--- config.mk ---
export PLATFORM = ihp-sg13g2
export DESIGN_NAME = password_sender
export DESIGN_NICKNAME = d
export VERILOG_FILES = /design/src/rtl/password_pkg.sv /design/src/rtl/sender_timer.sv /design/src/rtl/password_sender.sv
export SDC_FILE = /design/constraint.sdc
export NUM_CORES = 1
export LEC_CHECK = 0
export BUFFER_PORTS_ARGS = -buffer_cell sg13g2_buf_2
export CORE_ASPECT_RATIO = 0.6
export CORE_UTILIZATION = 45
export DETAILED_ROUTE_END_ITERATION = 12
export GPL_ROUTABILITY_DRIVEN = 0
export HOLD_SLACK_MARGIN = 0.03
export PLACE_DENSITY = 0.67
export RECOVER_POWER = 100
export SETUP_SLACK_MARGIN = 0.5
export SLEW_MARGIN = 20
export SYNTH_ARGS = -nofsm -noshare
export SYNTH_HDL_FRONTEND = slang
export SYNTH_SLANG_ARGS = --single-unit
--- constraint.sdc ---
create_clock -name clock -period 2.7 [get_ports clock]
set_input_delay 0.81 -clock clock [delete_from_list [all_inputs] [get_ports clock]]
set_output_delay 0.81 -clock clock [all_outputs]
set_load 0.02 [all_outputs]
--- src/rtl/password_pkg.sv ---
// password_pkg: shared state encoding, digit geometry and digit selection for the password sender.
package password_pkg;

    localparam int DIGIT_W    = 4;
    localparam int NUM_DIGITS = 4;

    typedef enum logic [2:0] {S_IDLE, S_DRIVE, S_GAP, S_WAIT, S_COOL, S_DONE, S_FAIL} state_t;

    function automatic logic [DIGIT_W-1:0] digit(input logic [NUM_DIGITS*DIGIT_W-1:0] c, input logic [1:0] i);
        return c[i*DIGIT_W +: DIGIT_W];
    endfunction

endpackage

--- src/rtl/sender_timer.sv ---
// sender_timer: loadable down-counter that parks at zero and flags it.
module sender_timer #(
    parameter int W = 5
) (
    input  logic         clock,
    input  logic         rst,
    input  logic         load,
    input  logic [W-1:0] load_val,
    output logic         zero
);

    logic [W-1:0] count;

    always_ff @(posedge clock or negedge rst)
        if (!rst)
            count <= '0;
        else if (load)
            count <= load_val;
        else if (count != '0)
            count <= count - 1'b1;

    assign zero = count == '0;

endmodule

--- src/rtl/password_sender.sv ---
// password_sender: strobes a four-digit BCD code into a lock, waits for admission and retries on timeout.
module password_sender
    import password_pkg::*;
#(
    parameter int HOLD    = 2,
    parameter int GAP     = 2,
    parameter int TIMEOUT = 16,
    parameter int COOL    = 16,
    parameter int RETRIES = 3
) (
    input  logic                          clock,
    input  logic                          rst,
    input  logic                          start,
    input  logic [NUM_DIGITS*DIGIT_W-1:0] code,
    input  logic                          admitted,
    output logic [NUM_DIGITS-1:0]         enable,
    output logic [DIGIT_W-1:0]            enteredPassword,
    output logic                          busy,
    output logic                          done,
    output logic                          fail,
    output logic [1:0]                    attempt
);

    localparam int M1    = HOLD > GAP ? HOLD : GAP;
    localparam int M2    = TIMEOUT > COOL ? TIMEOUT : COOL;
    localparam int MAX_T = M1 > M2 ? M1 : M2;
    localparam int CW    = $clog2(MAX_T + 1);

    state_t                        state, nxt;
    logic [NUM_DIGITS*DIGIT_W-1:0] code_q, code_n;
    logic [1:0]                    idx, idx_n, attempt_n;
    logic                          zero, load, retry;
    logic [CW-1:0]                 load_val;

    assign retry = int'(attempt) < RETRIES - 1;

    always_comb begin
        nxt       = state;
        idx_n     = idx;
        attempt_n = attempt;
        code_n    = code_q;
        case (state)
            S_IDLE: if (start) begin
                nxt       = S_DRIVE;
                idx_n     = '0;
                attempt_n = '0;
                code_n    = code;
            end
            S_DRIVE: if (zero) nxt = S_GAP;
            S_GAP: if (zero) begin
                nxt   = idx == 2'd3 ? S_WAIT : S_DRIVE;
                idx_n = idx == 2'd3 ? idx : idx + 2'd1;
            end
            // admission is checked before expiry so a last-cycle acknowledge still succeeds
            S_WAIT: if (admitted) nxt = S_DONE;
                    else if (zero) begin
                        nxt       = retry ? S_COOL : S_FAIL;
                        attempt_n = retry ? attempt + 2'd1 : attempt;
                    end
            S_COOL: if (zero) begin
                nxt   = S_DRIVE;
                idx_n = '0;
            end
            default: nxt = S_IDLE;
        endcase
        load     = nxt != state;
        load_val = nxt == S_DRIVE ? CW'(HOLD - 1) :
                   nxt == S_GAP   ? CW'(GAP - 1) :
                   nxt == S_WAIT  ? CW'(TIMEOUT - 1) :
                   nxt == S_COOL  ? CW'(COOL - 1) : '0;
    end

    sender_timer #(.W(CW)) u_timer (
        .clock   (clock),
        .rst     (rst),
        .load    (load),
        .load_val(load_val),
        .zero    (zero)
    );

    always_ff @(posedge clock or negedge rst)
        if (!rst) begin
            state           <= S_IDLE;
            code_q          <= '0;
            idx             <= '0;
            attempt         <= '0;
            enable          <= '0;
            enteredPassword <= '0;
            busy            <= 1'b0;
            done            <= 1'b0;
            fail            <= 1'b0;
        end else begin
            state           <= nxt;
            code_q          <= code_n;
            idx             <= idx_n;
            attempt         <= attempt_n;
            enable          <= nxt == S_DRIVE ? NUM_DIGITS'(1) << idx_n : '0;
            enteredPassword <= (nxt == S_DRIVE || nxt == S_GAP) ? digit(code_n, idx_n) : '0;
            busy            <= nxt != S_IDLE;
            done            <= nxt == S_DONE;
            fail            <= nxt == S_FAIL;
        end

endmodule

==> run_results.csv <==
group,metric,value,unit
logic_synthesis,synthesis.nets,229,
cts,holdBufCountCts,0,
logic_synthesis,ys_warn_count,1,
sta,skew,0.00564,ns
grt,grt_util_metal2,0.145,
cts,max-clock-path-buffers,2,
place,dpl.hpwl,5320,µm
logic_synthesis,synth_comb_area_leader,"simple AND/OR/NAND/NOR gates",
sta,slew_viol_final,0,
logic_synthesis,synthCells,209,
grt,antenna_found_initial,0,
power_and_ir_drop,power.switching_fraction,0.303,
place,pre_cts_slack,0.660,ns
logic_synthesis,synth_compound_area_frac,0.155,
route,drt_first_iter_violations,182,
route,num_vias,1656,
route,first_pass_iters,4,
sta,rsz0062_at_grt,"false",
sta,period_share,0.675,
setup_path,path_max_fanout,8,
layout,drive_gt1_frac,0.115,
grt,busiest_layer,"Metal2",
logic_synthesis,syn_area_per_cell,17.7,µm²
floorplanning,dieArea,16000,µm²
worst_hold_path,holdCritPathClass,"reg2reg",
sta,period_needed,1.82,ns
layout,area_growth,11.1,%
setup_path,cp-end-kind,"flop",
sta,tightest_slew,0.439,ns
sta,hold_viol_final,0,
floorplanning,num_rows,18,
sta,fin_setup_tns,0,ns
grt,overflow,0,
sta,fanout_violations,0,
cts,numCtsBuffers,9,
grt,grt_start_max_net_pins,9,
cts,h-tree-depth,3,
logic_synthesis,synth.area.mux_share,0.0884,
power_and_ir_drop,p_clk_frac,0.111,
logic_synthesis,synth.distinct_cells,30,
route,viasPerCell,6.37,
floorplanning,die_x,152,µm
layout,layout.nets,281,
route,drc_errors,0,
layout,diodes,0,
grt,grt_pass1_vias,1763,
power_and_ir_drop,power.switching,687,µW
floorplanning,ios,33,
floorplanning,core,7940,µm²
grt,grt_pass1_wl,11300,µm
sta,fin_ws,0.878,ns
logic_synthesis,synthFlopType,"dfrbpq_1",
floorplanning,taps,0,
logic_synthesis,synth.top_cell.area_share,0.517,
floorplanning,die_y,105,µm
logic_synthesis,synth_most_common_cell,"dfrbpq_1",
logic_synthesis,synthTopCellsByArea,"dfrbpq_1 52%, mux2_1 8.8%, a22oi_1 4.7%",
setup_path,required,2.79,ns
flow_run,max-cap-violations,0,
logic_synthesis,ys_top_cells_by_count,"39 x dfrbpq_1, 18 x mux2_1, 16 x a22oi_1",
place,port_buffers,32,
route,totalWireLength,6870,µm
setup_path,path_class,"in2reg",
route,wl_per_cell,26.4,µm
logic_synthesis,ys_seq_elements,39,
cts,cts-root-buf,"buf_4",
power_and_ir_drop,pwr-share-comb,0.372,
logic_synthesis,synthesis.area,3690,µm²
sta,setup_viol,0,
power_and_ir_drop,ir_worst_vdd,5.89,mV
logic_synthesis,synth_top_area_cell,"dfrbpq_1",
grt,grtUsagemetal4,0.000299,
power_and_ir_drop,power_density,552,nW/µm²
sta,hold_ws,0.321,ns
power_and_ir_drop,leakagePower,258,nW
sta,fmax,0.549,GHz
floorplanning,start_util,0.465,
grt,grt_use_total,0.0636,
logic_synthesis,seq_area_frac_synth,0.517,
cts,clk_latency,0.23,ns
cts,tritoncts,"built",
setup_path,crit_arrival,1.91,ns
logic_synthesis,synth_xor_area_frac,0.00786,
power_and_ir_drop,power_frac_seq,0.517,
route,drt.antenna.violating_nets,0,
cts,cts_setup_buffers,0,
cts,cts_sinks,39,
power_and_ir_drop,intPower,1.58,mW
sta,slew_headroom,0.825,
setup_path,start_kind,"input pin",
cts,clk_pin_slew,0.04,ns
cts,ctsResizeCount,0,
logic_synthesis,synthSimpleGateAreaFrac,0.182,
outcome,status,"complete, no violations",
grt,metal3_usage,0.114,
-- critical path: stages --
cell and delay [ns]:
buf_1 0.08, nor2b_1 0.13, nand2_1 0.27, buf_1 0.25
mux2_1 0.18, a22oi_1 0.11, a21oi_1 0.08
-- power groups by stage --
stage | sequential [mW] | combinational [mW] | clock (mW)
after global routing | 1.19 | 0.959 | 0.275
final | 1.17 | 0.843 | 0.251
after global placement | 1.18 | 0.844 | 0
after detailed placement | 1.19 | 0.848 | 0
after floorplan | 1.19 | 0.633 | 0
after CTS | 1.18 | 0.858 | 0.258
-- metrics by stage --
| stage | power (mW) | instance area (µm²) | utilization | cells |
|---|---|---|---|---|
| finish | 2.26 | 4110 | 0.517 | 260 |
| global route | 2.42 | 4110 | 0.517 | 260 |
| CTS | 2.29 | 4140 | 0.522 | 260 |
| detailed placement | 2.03 | 4010 | 0.505 | 250 |
| global placement | 2.03 | 4010 | 0.505 | 250 |
| floorplan | 1.82 | 3690 | - | 209 |
-- layout make-up --
| type | instances | area (µm²) |
|---|---|---|
| inverters | 13 | 70.8 |
| fillers | 462 | 3830 |
| clock inverters | 1 | 5.44 |
| flip-flops and latches | 39 | 1910 |
| clock buffers | 9 | 131 |
| multi-input cells | 147 | 1590 |
| repair buffers | 51 | 401 |
-- layer usage --
metal	part of all wire	vias to the layer above	wire length [µm]
Metal5	0	-	0
Metal4	0.033	0	228
Metal3	0.53	42	3630
Metal2	0.44	739	3020
Metal1	-	875	-
-- final timing paths --
path                                       start                  to  slack, ns  cells after the start
worst min register to register  u_timer.count[4]    u_timer.count[4]       0.32                      2
max in group asynchronous                    rst          code_q[10]       1.28                      3
worst max register to register  u_timer.count[0]    u_timer.count[0]       0.99                      7
worst min-delay path            u_timer.count[4]    u_timer.count[4]       0.32                      2
worst max-delay path                       start  enteredPassword[3]       0.88                      7
min in group asynchronous                    rst           code_q[1]       0.90                      1
-- registers in the layout (all words and copies together) (netlist names) --
register	cells
code_q	16
u_timer.count	5
enable	4
enteredPassword	4
state	3
attempt	2
idx	2
busy	1
done	1
fail	1
-- layout by cell type (no fill, tap or decap) --
master / count
a221oi_1: 4
a21o_1: 6
xnor2_1: 2
nor2_1: 9
dfrbpq_1: 39
nor2_2: 2
or2_1: 1
mux2_1: 18
and2_1: 9
buf_1: 34
nand2_1: 11
buf_2: 17
and4_1: 2
nor4_1: 2
or3_1: 1
or2_2: 1
nand3_1: 11
or3_2: 1
nor3_1: 5
a21oi_1: 15
buf_4: 9
nand2b_1: 5
nand3b_1: 4
nor2b_1: 8
o21ai_1: 14
inv_1: 14
a22oi_1: 16
-- kinds of logic after synthesis --
group	Yosys count
DFF	39
AOI/OAI and AO/OA	55
xor gates and xnor gates	2
muxes	18
and+or+nand+nor	72
buffers and inverters	23
No activity file was read; power rests on OpenSTA's default activity.
